$ cat src/rtl/fetch_pkg.sv
// Shared constants and the prefetch-queue entry type for the fetch front end.
// Build option: FETCH_ADEL_EN adds an exception flag to each queue entry.
// With the flag, a redirect to a misaligned PC becomes an address-error entry.
package fetch_pkg;

   localparam logic [31:0] RESET_PC_DEFAULT = 32'hbfc00000;
   localparam int          INST_BYTES       = 4;

   // Default entry layout for the 32-bit core. The top builds its own copy
   // sized by its parameters and hands it to the queue as a type parameter.
   typedef struct packed {
      logic [31:0] pc;
      logic [31:0] inst;
`ifdef FETCH_ADEL_EN
      logic        exc;
`endif
   } fetch_entry_t;

endpackage

$ cat src/rtl/fetch_unit_if.sv
// Bundles the instruction-SRAM, redirect and decode-handshake signals of the
// fetch unit. The master modport is the fetch unit side, and the slave
// modport is the environment side (SRAM, branch unit, decode).
// Build option: FETCH_ADEL_EN adds out_exc.
interface fetch_unit_if #(
   parameter int ADDR_W = 32,
   parameter int DATA_W = 32
);

   logic              inst_sram_en;
   logic [3:0]        inst_sram_wen;
   logic [ADDR_W-1:0] inst_sram_addr;
   logic [DATA_W-1:0] inst_sram_rdata;
   logic              redirect_valid;
   logic [ADDR_W-1:0] redirect_pc;
   logic              out_valid;
   logic              out_ready;
   logic [DATA_W-1:0] out_inst;
   logic [ADDR_W-1:0] out_pc;
`ifdef FETCH_ADEL_EN
   logic              out_exc;
`endif

   modport master (
      output inst_sram_en, inst_sram_wen, inst_sram_addr,
      input  inst_sram_rdata,
      input  redirect_valid, redirect_pc,
      output out_valid, out_inst, out_pc,
`ifdef FETCH_ADEL_EN
      output out_exc,
`endif
      input  out_ready
   );

   modport slave (
      input  inst_sram_en, inst_sram_wen, inst_sram_addr,
      output inst_sram_rdata,
      output redirect_valid, redirect_pc,
      input  out_valid, out_inst, out_pc,
`ifdef FETCH_ADEL_EN
      input  out_exc,
`endif
      output out_ready
   );

endinterface

$ cat src/rtl/fetch_queue.sv
// Prefetch FIFO of fetch entries. It has synchronous flush, push and pop.
// A flush has priority over a push or a pop in the same cycle.
// Build option: FETCH_ADEL_EN only changes the entry type passed in.
module fetch_queue
   import fetch_pkg::*;
#(
   parameter int  DEPTH   = 4,
   parameter type entry_t = fetch_entry_t,
   localparam int PTR_W   = $clog2(DEPTH),
   localparam int CNT_W   = PTR_W + 1
) (
   input  logic             clk,
   input  logic             reset,
   input  logic             flush_i,
   input  logic             push_i,
   input  entry_t           push_data_i,
   input  logic             pop_i,
   output entry_t           head_o,
   output logic [CNT_W-1:0] count_o
);

   entry_t           mem_q [DEPTH];
   logic [PTR_W-1:0] wr_ptr_q, wr_ptr_d;
   logic [PTR_W-1:0] rd_ptr_q, rd_ptr_d;
   logic [CNT_W-1:0] count_q, count_d;
   logic             do_pop;

   // Next pointers and count. Pointers wrap naturally because DEPTH is a power of 2.
   // NOTE: every always_comb output gets a default first, so no path can infer a latch.
   always_comb begin
      do_pop   = pop_i & (count_q != '0);
      wr_ptr_d = wr_ptr_q;
      rd_ptr_d = rd_ptr_q;
      count_d  = count_q;
      if (flush_i) begin
         wr_ptr_d = '0;
         rd_ptr_d = '0;
         count_d  = '0;
      end else begin
         if (push_i) wr_ptr_d = wr_ptr_q + 1'b1;
         if (do_pop) rd_ptr_d = rd_ptr_q + 1'b1;
         count_d = count_q + CNT_W'(push_i) - CNT_W'(do_pop);
      end
   end

   // Pointer and count registers.
   // NOTE: state registers use non-blocking assignment, and comb logic uses blocking assignment.
   always_ff @(posedge clk) begin
      if (reset) begin
         wr_ptr_q <= '0;
         rd_ptr_q <= '0;
         count_q  <= '0;
      end else begin
         wr_ptr_q <= wr_ptr_d;
         rd_ptr_q <= rd_ptr_d;
         count_q  <= count_d;
      end
   end

   // Entry storage.
   // NOTE: storage is not reset. The count alone decides which slots hold live data.
   always_ff @(posedge clk) begin
      if (push_i && !flush_i) mem_q[wr_ptr_q] <= push_data_i;
   end

   assign head_o  = mem_q[rd_ptr_q];
   assign count_o = count_q;

endmodule

$ cat src/rtl/fetch_unit.sv
// Instruction-fetch front end. It issues one SRAM read per cycle while the
// queue has room, tracks the single request in flight, and queues the
// responses for decode. A redirect flushes the queue and is issued the same cycle.
// Build option: FETCH_ADEL_EN turns a misaligned redirect into an
// address-error entry and halts fetch. Without it, redirect_pc[1:0] is
// forced to zero.
module fetch_unit
   import fetch_pkg::*;
#(
   parameter int                ADDR_W   = 32,
   parameter int                DATA_W   = 32,
   parameter int                DEPTH    = 4,
   parameter logic [ADDR_W-1:0] RESET_PC = ADDR_W'(RESET_PC_DEFAULT)
) (
   input logic          clk,
   input logic          reset,
   fetch_unit_if.master bus
);

   localparam int CNT_W = $clog2(DEPTH) + 1;
   localparam int OCC_W = CNT_W + 1;

   typedef struct packed {
      logic [ADDR_W-1:0] pc;
      logic [DATA_W-1:0] inst;
`ifdef FETCH_ADEL_EN
      logic              exc;
`endif
   } entry_t;

   logic [ADDR_W-1:0] fetch_pc_q, fetch_pc_d;
   logic [ADDR_W-1:0] inflight_pc_q, inflight_pc_d;
   logic              inflight_q, inflight_d;
   logic [ADDR_W-1:0] req_addr;
   logic [OCC_W-1:0]  occ;
   logic [CNT_W-1:0]  count;
   logic              req, pop, push, flush, misaligned, halted;
   entry_t            push_data, head;
`ifdef FETCH_ADEL_EN
   logic              halt_q, halt_d;
   logic              exc_pend_q, exc_pend_d;
`endif

   // The request decision, the response push and the next fetch state.
   // The stale response of a flushed request returns in the redirect cycle
   // itself, so the flush priority in the queue drops it. No separate kill
   // flop is needed.
   always_comb begin
      pop        = bus.out_valid & bus.out_ready;
      flush      = bus.redirect_valid;
      misaligned = 1'b0;
      halted     = 1'b0;
`ifdef FETCH_ADEL_EN
      misaligned = bus.redirect_valid & (bus.redirect_pc[1:0] != 2'b00);
      halted     = halt_q;
      req_addr   = bus.redirect_valid ? bus.redirect_pc : fetch_pc_q;
`else
      req_addr   = bus.redirect_valid ? {bus.redirect_pc[ADDR_W-1:2], 2'b00} : fetch_pc_q;
`endif
      occ = OCC_W'(count) + OCC_W'(inflight_q) - OCC_W'(pop);
      // After a flush only the new request occupies a slot, so room is certain.
      if (bus.redirect_valid) req = !reset & !misaligned;
      else                    req = !reset & !halted & (occ < OCC_W'(DEPTH));

      push           = inflight_q & !flush;
      push_data.pc   = inflight_pc_q;
      push_data.inst = bus.inst_sram_rdata;
`ifdef FETCH_ADEL_EN
      push           = (inflight_q | exc_pend_q) & !flush;
      push_data.inst = exc_pend_q ? '0 : bus.inst_sram_rdata;
      push_data.exc  = exc_pend_q;
      halt_d         = bus.redirect_valid ? misaligned : halt_q;
      exc_pend_d     = misaligned;
`endif
      inflight_d    = req;
      inflight_pc_d = req_addr;
      fetch_pc_d    = req ? req_addr + ADDR_W'(INST_BYTES) : req_addr;
   end

   // Fetch-side state registers.
   always_ff @(posedge clk) begin
      if (reset) begin
         fetch_pc_q    <= RESET_PC;
         inflight_q    <= 1'b0;
         inflight_pc_q <= '0;
`ifdef FETCH_ADEL_EN
         halt_q        <= 1'b0;
         exc_pend_q    <= 1'b0;
`endif
      end else begin
         fetch_pc_q    <= fetch_pc_d;
         inflight_q    <= inflight_d;
         inflight_pc_q <= inflight_pc_d;
`ifdef FETCH_ADEL_EN
         halt_q        <= halt_d;
         exc_pend_q    <= exc_pend_d;
`endif
      end
   end

   fetch_queue #(
      .DEPTH   (DEPTH),
      .entry_t (entry_t)
   ) u_queue (
      .clk         (clk),
      .reset       (reset),
      .flush_i     (flush),
      .push_i      (push),
      .push_data_i (push_data),
      .pop_i       (pop),
      .head_o      (head),
      .count_o     (count)
   );

   assign bus.inst_sram_en   = req;
   assign bus.inst_sram_wen  = 4'b0000;
   assign bus.inst_sram_addr = req_addr;
   assign bus.out_valid      = (count != '0);
   assign bus.out_inst       = head.inst;
   assign bus.out_pc         = head.pc;
`ifdef FETCH_ADEL_EN
   assign bus.out_exc        = head.exc;
`endif

endmodule

$ cat src/flat_wrapper.sv
// flat-port wrapper written by rule: the top's interface ports become plain ports
module fetch_unit_flat import fetch_pkg::*;
#(
   parameter int                ADDR_W   = 32,
   parameter int                DATA_W   = 32,
   parameter int                DEPTH    = 4,
   parameter logic [ADDR_W-1:0] RESET_PC = ADDR_W'(RESET_PC_DEFAULT)
)
  (clk, reset, bus_inst_sram_en, bus_inst_sram_wen, bus_inst_sram_addr, bus_inst_sram_rdata, bus_redirect_valid, bus_redirect_pc, bus_out_valid, bus_out_inst, bus_out_pc, bus_out_ready);
  fetch_unit_if #(.ADDR_W(ADDR_W), .DATA_W(DATA_W)) bus_i ();
  input logic clk;
  input logic reset;
  output wire logic [$bits(bus_i.inst_sram_en)-1:0] bus_inst_sram_en;
  output wire logic [$bits(bus_i.inst_sram_wen)-1:0] bus_inst_sram_wen;
  output wire logic [$bits(bus_i.inst_sram_addr)-1:0] bus_inst_sram_addr;
  input wire logic [$bits(bus_i.inst_sram_rdata)-1:0] bus_inst_sram_rdata;
  input wire logic [$bits(bus_i.redirect_valid)-1:0] bus_redirect_valid;
  input wire logic [$bits(bus_i.redirect_pc)-1:0] bus_redirect_pc;
  output wire logic [$bits(bus_i.out_valid)-1:0] bus_out_valid;
  output wire logic [$bits(bus_i.out_inst)-1:0] bus_out_inst;
  output wire logic [$bits(bus_i.out_pc)-1:0] bus_out_pc;
  input wire logic [$bits(bus_i.out_ready)-1:0] bus_out_ready;
  assign bus_inst_sram_en = bus_i.inst_sram_en;
  assign bus_inst_sram_wen = bus_i.inst_sram_wen;
  assign bus_inst_sram_addr = bus_i.inst_sram_addr;
  assign bus_i.inst_sram_rdata = bus_inst_sram_rdata;
  assign bus_i.redirect_valid = bus_redirect_valid;
  assign bus_i.redirect_pc = bus_redirect_pc;
  assign bus_out_valid = bus_i.out_valid;
  assign bus_out_inst = bus_i.out_inst;
  assign bus_out_pc = bus_i.out_pc;
  assign bus_i.out_ready = bus_out_ready;
  fetch_unit #(.ADDR_W(ADDR_W), .DATA_W(DATA_W), .DEPTH(DEPTH), .RESET_PC(RESET_PC)) u_core (.clk(clk), .reset(reset), .bus(bus_i));
endmodule
$ cat config.mk
export PLATFORM = ihp-sg13g2
export DESIGN_NAME = fetch_unit_flat
export DESIGN_NICKNAME = d
export VERILOG_FILES = /design/src/rtl/fetch_pkg.sv /design/src/rtl/fetch_unit_if.sv /design/src/rtl/fetch_queue.sv /design/src/rtl/fetch_unit.sv /design/src/flat_wrapper.sv
export SDC_FILE = /design/constraint.sdc
export NUM_CORES = 1
export LEC_CHECK = 0
export ABC_AREA = 1
export BUFFER_PORTS_ARGS = -buffer_cell sg13g2_buf_2
export CORE_ASPECT_RATIO = 1.2
export CORE_UTILIZATION = 35
export DETAILED_ROUTE_END_ITERATION = 10
export PLACE_DENSITY = 0.64
export SLEW_MARGIN = 20
export SYNTH_ARGS = -nofsm -noshare
export SYNTH_HDL_FRONTEND = slang
export SYNTH_SLANG_ARGS = --single-unit
$ cat constraint.sdc
create_clock -name clk -period 1.6 [get_ports clk]
set_input_delay 0.08 -clock clk [delete_from_list [all_inputs] [get_ports clk]]
set_output_delay 0.08 -clock clk [all_outputs]
set_load 0.01 [all_outputs]
# == Yosys cells after proc, flatten, opt, wreduce, memory -nomap -nowiden ==
# Memory sizes are Yosys's and may differ from the RTL's. A register that Yosys moved wholly into a read port is not among the register bits.
# Cells that the tools add are included.
# classes
addsub,7
n_mul,0
div_mod_pow,0
magnitude_cmp,1
eq_ne,0
shifts,0
n_mux,7
n_bitwise,4
n_reduce_logical,5
# ops
op,n
2-to-1 mux 32 bit,2
adder 32 x 3 -> 32 bit (second input constant),1
adder 2 x 1 -> 2 bit (second input constant),2
adder 3 x 1 -> 4 bit,1
bitwise AND 1 bit,4
< comparator 4 x 3 -> 1 bit (second input constant),1
2-to-1 mux 2 bit,2
subtractor 4 x 1 -> 4 bit,1
adder 3 x 1 -> 3 bit,1
2-to-1 mux 1 bit,3
nonzero test 3 bit,1
subtractor 3 x 1 -> 3 bit,1
zero test 1 bit,2
OR reduction 2 bit,1
logical AND 1 bit,1
# word_totals
regBits,72
latch_bits,0
ram_bits,256
romBits,0
out_inout_bits,102
word_cells,31
mem_count,1
# memory_table
name,depth,word_bits,read_ports,rd_clocked_by_memory_dff,wr,line_no,source
u_core.u_queue.mem_q,4,64,1,1,1,fetch_queue.sv:22,entry_t mem_q [DEPTH];

# == Logic depth before layout (Yosys ltp) ==
# Gate-level depths: netlist (run 1).
# depth
ltp_word,7
depth_mapped,15
mapped_depth_nobuf,13

# == Modules after synthesis ==
# From an unflattened synthesis (run 1), not the netlist that was laid out.
# unflattened
hier_cells,1690
area_unflattened_um2,27975.6
# modules_own_cells
module,n_inst,cells_per_inst,area_per_inst_um2
fetch_queue,1,1313,22331.0
fetch_unit,1,377,5644.6

# == Least setup slack after synthesis (run 1) ==
# No wires, ideal clock.
# synth_path
path_type,input -> register
from,input bus_redirect_valid
to,register u_core.fetch_pc_q[31]
arrival_time_ns,1.310
slack_ns,0.163
cell_stages,11
path_buffers,2
cell_sequence,buf_16 > buf_16 > o21ai_1 > nand2_2 > inv_2 > nand4_1 > nor3_2 > nand2_2 > nor2_2 > nand2_2 > o21ai_1
# synth_between
elab_chain_len,3
# synth_lines
item,line_no,source
"start, declared",flat_wrapper.sv:17,input wire logic [$bits(bus_i.redirect_valid)-1:0] bus_redirect_valid;
2-to-1 mux 32 bit,fetch_unit.sv:58,"req_addr = bus.redirect_valid ? {bus.redirect_pc[ADDR_W-1:2], 2'b00} : fetch_pc_q;"
named net bus_inst_sram_addr[4],flat_wrapper.sv:15,output wire logic [$bits(bus_i.inst_sram_addr)-1:0] bus_inst_sram_addr;
adder 32 x 3 -> 32 bit,fetch_unit.sv:77,fetch_pc_d = req ? req_addr + ADDR_W'(INST_BYTES) : req_addr;
2-to-1 mux 32 bit,fetch_unit.sv:77,
"end signal, assigned",fetch_unit.sv:91,fetch_pc_q <= fetch_pc_d;
"end, declared",fetch_unit.sv:31,"logic [ADDR_W-1:0] fetch_pc_q, fetch_pc_d;"
# The timed path passes the listed nets, and every way through them passes these cells.
# A chain may end at the register's enable or synchronous reset.

# == Worst setup path after layout (run 1) ==
# layout_path
from,register u_core.u_queue.count_q[1] (netlist: u_core.u_queue.count_o[1])
to,register u_core.fetch_pc_q[31]
# layout_between
elab_chain_len,7
# layout_lines
item,line_no,source
"start, declared",fetch_queue.sv:25,"logic [CNT_W-1:0] count_q, count_d;"
"start signal, assigned",fetch_queue.sv:56,count_q <= count_d;
branches (longest 2 deep; another with adder 3 x 1 -> 4 bit),-,
subtractor 4 x 1 -> 4 bit *,fetch_unit.sv:60,occ = OCC_W'(count) + OCC_W'(inflight_q) - OCC_W'(pop);
< comparator 4 x 3 -> 1 bit *,fetch_unit.sv:63,else req = !reset & !halted & (occ < OCC_W'(DEPTH));
bitwise AND 1 bit *,fetch_unit.sv:63,
2-to-1 mux 1 bit *,fetch_unit.sv:62,if (bus.redirect_valid) req = !reset & !misaligned;
2-to-1 mux 32 bit *,fetch_unit.sv:77,
# Every way passes the cells marked *.

==> results of run 1 <==
power by group through the flow:
stage	registers, mW	clock network, mW	logic (mW)
6_report	12.2	7.65	1.45
5_1_grt	12.2	8.06	1.65
4_1_cts	12.2	7.76	1.46
3_5_place_dp	12.3	0	1.44
3_3_place_gp	12.3	0	1.41
2_1_floorplan	12.2	0	0.866
worst max-delay path, stage by stage (launching register included):
cell	delay [ps]
dfrbpq_2	200
nor2_1	70
nand2_2	50
nand3_1	70
nand2_1	40
nand2_1	40
nand2_1	80
nand4_1	110
buf_2	120
nor3_2	170
nand2_2	160
nor2_2	140
nand2_2	70
o21ai_1	80
worst paths after layout:
| path | cells after the start | slack, ps | end | start |
|---|---|---|---|---|
| hold / removal | 3 | 40 | u_core.u_queue.mem_q[3][14] | bus_inst_sram_rdata[14] |
| setup / recovery | 13 | 70 | u_core.fetch_pc_q[31] | u_core.u_queue.count_o[1] |
| setup reg to reg | 13 | 70 | u_core.fetch_pc_q[31] | u_core.u_queue.count_o[1] |
| hold reg to reg | 2 | 290 | u_core.u_queue.mem_q[0][38] | u_core.u_queue.mem_q[0][38] |
per-layer routing:
layer	GRT usage, %	part of all wire (%)	vias up
Metal1	-	-	6846
Metal2	17.0	53	5598
Metal3	11.9	46	161
Metal4	0.0565	1.6	0
Metal5	0	0	-
cell usage in the layout, fill, tap and decap left out:
cell type and n:
nor3_1 24, buf_4 18, inv_1 126, buf_16 57
nor4_2 1, buf_8 17, tielo 4, nand2_1 368
a21oi_1 201, o21ai_1 207, a22oi_1 64, dfrbpq_1 327
tiehi 328, nor2b_1 4, dlygate4sd3_1 3, nor3_2 3
xnor2_1 6, nor2_2 5, nor2b_2 2, dfrbpq_2 1
buf_1 176, nand3b_1 1, buf_2 200, nor2_1 170
nand2_2 5, nand2b_1 34, nand3_1 12, inv_2 4
and2_1 4, nor4_1 2, nand4_1 4
cell families after synthesis:
logic type / synth area share, %
AOI/OAI and AO/OA: 16.2
xor gates and xnor gates: 0.321
buffers and inverters: 6.40
DFF: 59.1
other: 0.0534
and+or+nand+nor: 17.9
timing repair:
action,in CTS,in global routing
hold buffers,3,0
resized for setup,1,19
endpoints found under the setup margin,1,36
pin swaps,0,5
endpoints found under the hold margin,8,0
setup buffers,0,7
stage by stage:
step           instances  worst slack (ps)  utilization (%)  hold slack, ps
2_1_floorplan       2033               163                -             223
3_3_place_gp        2311             -45.1             41.9             240
3_5_place_dp        2311             -30.6             41.9             243
4_1_cts             2371              2.55             45.4           0.578
5_1_grt             2378             0.259             45.5            6.43
6_report            2378              71.7             45.5            40.2
flip-flops by register name (all words and copies together) (netlist names), named ones only:
name and cells:
u_core.u_queue.mem_q 256, u_core.inflight_pc_q 32, u_core.fetch_pc_q 30, u_core.u_queue.count_o 3, u_core.u_queue.rd_ptr_q 2, u_core.u_queue.wr_ptr_q 2
u_core.inflight_q 1
area by class of cell:
type,count,area (µm²),area share (%)
multi-input cells,1117,9380,26.8
flip-flops and latches,328,16100,46.0
inverters,130,715,2.04
repair buffers,414,3800,10.9
tie cells,332,2410,6.89
clock buffers,57,2590,7.39
==> flow_summary.yaml, run 1 <==
global_route:
  grt.total_usage_pct: 7.11
  grt_pass1_wl_um: 84300
  first_global_vias: 13000
  grt-ovfl-total: 0
  antenna_found_initial: 0
  grt_max_degree: 9
layout:
  antenna_cells: 0
  finalNetCount: 2441
  fillCellCount: 4610
  drive_above_1_share_pct: 13.2
  finalInstanceArea_mm2: 0.0350
  area.growth.synth_to_final_pct: 28.7
floorplan:
  num_rows: 80
  n_tap_cell: 0
  initial_utilization_pct: 35.4
  die_width_um: 289
  core_area_mm2: 0.0768
  dieArea_mm2: 0.0984
  io_pins: 170
  dieHeight_um: 340
synth:
  syn_inst: 1703
  yosys_warnings: 1
  ys_top_cells_by_area: "dfrbpq_1 59%, nand2_1 9.9%, o21ai_1 6.9%"
  syn_area_mm2: 0.0272
  yosysMostFrequentCell: "nand2_1"
  synth_flop_cell: "dfrbpq_1"
  yosysTopAreaCell: "dfrbpq_1"
  synth_common_cells: "370 x nand2_1, 328 x dfrbpq_1, 207 x o21ai_1"
  synth_top_area_share_pct: 59.1
  ys_ff_latch: 328
  synth.avg_cell_area_um2: 16.0
  synth_cell_types: 28
  ys_seq_area_share_pct: 59.1
detailed_routing:
  drt_pass1_iterations: 5
  avgViaCountPerCell: 5.30
  vias: 12600
  wl_metal4_um: 846
  wirelength_metal2_um: 28400
  routed-wl-metal3_um: 24800
  wl_per_cell_um: 22.7
  drt-total-wl_um: 54000
  initialDrtViolationCount: 589
  post-route-drc-count: 0
  postRouteAntennaNets: 0
power:
  power.switching_mw: 3.55
  finalPower_mw: 21.3
  p_int_mw: 17.7
  p_sw_share_pct: 16.7
  p_comb_share_pct: 6.8
  ir_drop_uv: 16500
  p_seq_share_pct: 57.3
  p_per_area_mw_per_mm2: 609
  p_leak_nw: 2800
  power_frac_clock_pct: 35.9
setup_path:
  cp-start-kind: "register"
  crit_fanout: 5
  worst_setup_path_end_kind: "register"
  cp_data_required_time_ps: 1740
  worstPathArrival_ps: 1670
  worstSetupPathType: "reg -> reg"
timing:
  tightestPinTransition_ps: 246
  setup_viol: 0
  final.setup.tns_ps: 0
  slew_headroom_pct: 90.2
  post-route-min-period_ps: 1530
  period_share_pct: 95.5
  skew_ps: 4.74
  drv_fanout: 0
  finalHoldViolations: 0
  drv_slew: 0
  rsz0062_at_grt: "no"
  fmax_ghz: 0.654
clock_tree:
  cts-htree-levels: 3
  clock_path_buffers: 3
  cts_buffers: 50
  path_clk_slew_ps: 20
  clk_latency_ps: 270
  cts_tree: "done"
  cts_root_buf: "buf_16"
  cts_sinks: 328
placed_design:
  dpl_cell_area_mm2: 0.0322
  gp_congestion: 0.542
  port_buffers: 163
  dpl.hpwl_um: 42400
hold_path:
  hp-class: "in -> reg"
run_status:
  outcome: "finished clean"
run:
  maxCapViolCount: 0
Note: power is estimated with default switching activity, not from simulation.
==> run 2: changes to the inputs <==
CORE_UTILIZATION = 55   (was 35)
PLACE_DENSITY = 0.89   (was 0.64)
clock period = 1.5 ns   (was 1.6 ns; I/O delays follow)
==> flow_summary.yaml, run 2 (synthesis results as in run 1) <==
placed_design:
  port_buffers: 163
  gp_congestion: 0.577
  dpl.hpwl_um: 42500
  dpl_cell_area_mm2: 0.0325
  placedCellCount: 2337
  dp_slack_ps: -208
detailed_routing:
  post-route-drc-count: 0
  postRouteAntennaNets: 0
  drt_pass1_iterations: 5
  drt-total-wl_um: 59200
  initialDrtViolationCount: 891
  routed-wl-metal3_um: 23500
  wirelength_metal2_um: 31900
  wl_metal4_um: 3750
  vias: 14000
  wl_per_cell_um: 24.2
  avgViaCountPerCell: 5.72
floorplan:
  initial_utilization_pct: 55.5
  n_tap_cell: 0
  core_area_mm2: 0.0490
  io_pins: 170
  dieArea_mm2: 0.0663
  num_rows: 64
  die_width_um: 238
  dieHeight_um: 278
timing:
  slew_headroom_pct: 91.0
  setup_viol: 13
  period_share_pct: 107
  fmax_ghz: 0.622
  whs_ps: 19.5
  setup_ws_ps: -107
  tightestPinTransition_ps: 226
  final.setup.tns_ps: -700
  finalHoldViolations: 0
  rsz0062_at_grt: "yes"
  drv_slew: 0
  skew_ps: 11.5
  post-route-min-period_ps: 1610
  drv_fanout: 0
clock_tree:
  cts_sinks: 328
  clock_path_buffers: 3
  clk_latency_ps: 330
  cts_root_buf: "buf_8"
  cts_buffers: 50
  path_clk_slew_ps: 30
  cts-htree-levels: 3
  cts_tree: "done"
setup_path:
  crit_fanout: 6
  r2r-start: "u_core.u_queue.count_o[0]"
  cp_data_required_time_ps: 1690
  rrSetupSlack_ps: -110
  worstPathArrival_ps: 1800
  worstSetupPathType: "reg -> reg"
  cp-startpoint: "u_core.u_queue.count_o[0]"
  worst_setup_path_end_kind: "register"
  cp-start-kind: "register"
layout:
  area.growth.synth_to_final_pct: 31.8
  antenna_cells: 0
  fillCellCount: 2028
  layout_commonest_cell: "nand2_1"
  drive_above_1_share_pct: 15.8
  finalInstanceArea_mm2: 0.0358
  top_regs: "u_core.u_queue.mem_q x256, u_core.inflight_pc_q x32, u_core.fetch_pc_q x30"
  final_cells: 2447
  regMostFlops: "u_core.u_queue.mem_q"
  finalNetCount: 2510
  largest_reg_flops: 256
  final_cell_mix: "360 x nand2_1, 328 x tiehi, 322 x dfrbpq_1"
  fin_util_pct: 73.1
global_route:
  antenna_found_initial: 0
  first_global_vias: 13700
  grt_pass1_wl_um: 91200
  grt_max_degree: 9
  grt.total_usage_pct: 11.4
  use_metal2_pct: 30.7
  top_usage_layer: "Metal2"
  grt-ovfl-total: 0
  grt_util_metal3_pct: 16.0
  globalRoutemetal4Util_pct: 0.397
power:
  p_per_area_mw_per_mm2: 624
  ir_drop_uv: 16800
  finalPower_mw: 22.4
  p_leak_nw: 1100
hold_path:
  hp-class: "in -> reg"
  hold_start: "bus_inst_sram_rdata[6]"
run_status:
  outcome: "complete, but fails checks"
  violations: "setup timing"
run:
  maxCapViolCount: 0
[run 2: worst paths after layout]
path / end / depth (start not counted)
hold / removal: u_core.u_queue.mem_q[1][6] / 3
hold reg to reg: u_core.u_queue.mem_q[0][48] / 2
setup / recovery: u_core.fetch_pc_q[23] / 13
setup reg to reg: u_core.fetch_pc_q[23] / 13
[run 2: per-layer routing]
layer / vias up / share of wire (%)
Metal1: 6987 / -
Metal2: 6403 / 54
Metal3: 595 / 40
Metal4: 4 / 6.3
Metal5: - / 0.0084
[run 2: layout make-up]
| class | instances | area (µm²) | share of cell area (%) |
|---|---|---|---|
| Inverter | 130 | 742 | 2.07 |
| Multi-Input combinational cell | 1117 | 9500 | 26.5 |
| Timing Repair Buffer | 483 | 4710 | 13.1 |
| Sequential cell | 328 | 16100 | 44.9 |
| Clock buffer | 57 | 2390 | 6.67 |
| Tie cell | 332 | 2410 | 6.73 |
[run 2: worst max-delay path, cell delays in order (launching register included)]
cell      delay [ps]
dfrbpq_2         200
nor2_1           100
nand3_1          140
nand2_2           50
nand2_2           50
nand2_2           40
nand4_1          140
buf_2            120
nor3_2           150
buf_2            150
buf_1             90
nand2_2           80
o21ai_1           70
o21ai_1           80
[run 2: report_power, final]
part	internal, mW	total, mW	switching (mW)
sequential	12.8	13.0	0.255
combinational	0.691	1.70	1.01
clock	5.06	7.64	2.58
[run 2: timing repair]
| item | 4_1_cts | 5_1_grt |
|---|---|---|
| setup buffers | 5 | 18 |
| hold endpoints to repair | 95 | 0 |
| gates resized for setup | 27 | 62 |
| pin swaps | 0 | 26 |
| setup endpoints to repair | 64 | 79 |
| hold buffers | 30 | 0 |
==> run 3: changes to the inputs <==
SYNTH_HIERARCHICAL = 1   (was default)
==> flow_summary.yaml, run 3 <==
run_status:
  outcome: "complete, but fails checks"
  violations: "setup timing"
setup_path:
  worst_setup_path_end_kind: "register"
  r2r-start: "u_core/fetch_pc_q[3]"
  crit_end: "u_core/fetch_pc_q[19]"
  cp-start-kind: "register"
  worstPathArrival_ps: 1890
  cp_data_required_time_ps: 1690
  r2r_cells: 17
  cp-startpoint: "u_core/fetch_pc_q[3]"
  rrSetupSlack_ps: -200
  reg2reg_to: "u_core/fetch_pc_q[19]"
  worstSetupPathType: "reg -> reg"
  crit_fanout: 5
detailed_routing:
  drt_pass1_iterations: 5
  wl_per_cell_um: 22.6
  post-route-drc-count: 0
  initialDrtViolationCount: 730
  postRouteAntennaNets: 0
  vias: 13600
  drt-total-wl_um: 55400
  avgViaCountPerCell: 5.53
hold_path:
  hp-class: "in -> reg"
timing:
  setup_ws_ps: -199
  whs_ps: 10.5
  drv_slew: 0
  finalHoldViolations: 0
  skew_ps: 11.3
  period_share_pct: 113
  tightestPinTransition_ps: 249
  setup_viol: 17
  slew_headroom_pct: 90.1
  rsz0062_at_grt: "yes"
  post-route-min-period_ps: 1700
  drv_fanout: 0
  fmax_ghz: 0.589
floorplan:
  dieArea_mm2: 0.0679
  initial_utilization_pct: 56.3
  die_width_um: 241
  num_rows: 64
  n_tap_cell: 0
  dieHeight_um: 282
  io_pins: 170
  core_area_mm2: 0.0497
clock_tree:
  cts_tree: "done"
  clk_latency_ps: 320
  clock_path_buffers: 3
  path_clk_slew_ps: 30
  cts_root_buf: "buf_8"
  cts-htree-levels: 3
  cts_sinks: 328
  cts_buffers: 50
placed_design:
  placedCellCount: 2347
  dpl_cell_area_mm2: 0.0326
  dpl.hpwl_um: 41600
  port_buffers: 163
  gp_congestion: 0.513
  dp_slack_ps: -269
synth:
  ys_seq_area_share_pct: 57.4
  synth_flop_cell: "dfrbpq_1"
  syn_inst: 1690
  yosysMostFrequentCell: "nand2_1"
  ys_top_cells_by_area: "dfrbpq_1 57%, nand2_1 11%, o21ai_1 8.5%"
  synth.avg_cell_area_um2: 16.6
  synth_cell_types: 31
  syn_area_mm2: 0.0280
  ys_ff_latch: 328
  synth_top_area_share_pct: 57.4
  yosysTopAreaCell: "dfrbpq_1"
  synth_common_cells: "424 x nand2_1, 328 x dfrbpq_1, 261 x o21ai_1"
  yosys_warnings: 5
global_route:
  grt_util_metal3_pct: 14.9
  globalRoutemetal4Util_pct: 0.400
  grt.total_usage_pct: 10.4
  grt-ovfl-total: 0
  grt_pass1_wl_um: 86200
  top_usage_layer: "Metal2"
  use_metal2_pct: 27.6
  antenna_found_initial: 0
  first_global_vias: 13500
  grt_max_degree: 9
layout:
  regMostFlops: "u_core/u_queue/mem_q"
  finalNetCount: 2517
  final_cells: 2454
  top_regs: "u_core/u_queue/mem_q x256, u_core/fetch_pc_q x32, u_core/inflight_pc_q x30"
  finalInstanceArea_mm2: 0.0358
  antenna_cells: 0
  largest_reg_flops: 256
  final_cell_mix: "420 x nand2_1, 328 x tiehi, 327 x dfrbpq_1"
  area.growth.synth_to_final_pct: 27.9
  layout_commonest_cell: "nand2_1"
  fin_util_pct: 72.0
  drive_above_1_share_pct: 15.4
power:
  p_per_area_mw_per_mm2: 613
  ir_drop_uv: 11800
  p_leak_nw: 1130
run:
  maxCapViolCount: 0
[run 3: cell count changes after synthesis, sizes merged, moves of 5 or more]
| cell | change |
|---|---|
| nor2 | -78 |
| nand2 | +67 |
| a21oi | -60 |
| o21ai | +54 |
| nand2b | +15 |
| inv | -8 |
| buf | -5 |
[run 3: cell type report]
type	instances	area, µm²
clock buffer	57	2390
fill	2146	13900
inverter	122	677
multi-input combinational	1116	9510
sequential	328	16100
tie	332	2410
timing repair buffer	499	4730
[run 3: layer usage]
layer	part of all wire, %	wire (µm)	vias to the layer above
Metal1	-	-	6992
Metal2	55	30400	6110
Metal3	40	22000	480
Metal4	5.4	2990	0
Metal5	0	0	-
[run 3: critical path, cell delays in order, from the launching register on]
cell and delay, ps:
dfrbpq_1 180, nand2_2 50, nand2_2 40, nand2_2 70, nor2_2 90, nand2_2 70
nor2b_2 60, nand3_1 120, buf_1 100, buf_2 80, nor3_2 90, nand3_1 90
buf_4 110, buf_1 80, nor3_2 90, and2_2 150, nor2_1 40, a21oi_1 60
[run 3: report_power, final]
| group | internal (mW) | total [mW] | switching (mW) |
|---|---|---|---|
| clock network | 5.06 | 7.61 | 2.55 |
| registers | 12.6 | 12.8 | 0.199 |
| logic | 0.625 | 1.50 | 0.875 |
[run 3: worst min-delay path by stage]
stage | slack [ps] | from | end | cells past startpoint
after floorplan | 140 | reset | u_core/inflight_pc_q[9] | 1
after global placement | 280 | u_core/u_queue/mem_q[2][11] | u_core/u_queue/mem_q[2][11] | 2
after detailed placement | 280 | u_core/u_queue/mem_q[0][46] | u_core/u_queue/mem_q[0][46] | 2
after CTS | 0.1 | bus_inst_sram_rdata[10] | u_core/u_queue/mem_q[3][10] | 3
after global routing | 7 | bus_inst_sram_rdata[10] | u_core/u_queue/mem_q[3][10] | 3
final | 10 | bus_inst_sram_rdata[11] | u_core/u_queue/mem_q[3][11] | 3
[run 3: metrics by stage]
| stage | TNS, ps | total power, mW |
|---|---|---|
| after floorplan | 0 | 13.7 |
| after global placement | -2260 | 14.2 |
| after detailed placement | -8450 | 14.3 |
| after CTS | -1190 | 22.0 |
| after global routing | -4100 | 22.5 |
| final | -2200 | 21.9 |
[run 3: cell families (layout without fill, tap and decap cells)]
kind of cell | after synthesis | after routing | share of synthesized area (%)
and+or+nand+nor | 645 | 645 | 17.9
AOI/OAI and AO/OA | 466 | 466 | 15.5
DFF | 328 | 328 | 57.4
buffers and inverters | 243 | 678 | 8.77
xor gates and xnor gates | 5 | 5 | 0.259
other | 3 | 332 | 0.0778
[run 3: timing repair]
action | CTS | global route
hold buffers | 27 | 1
pin swaps | 10 | 15
gates resized for setup | 16 | 48
hold endpoints to repair | 82 | 1
setup buffers | 17 | 11
endpoints found under the setup margin | 43 | 77
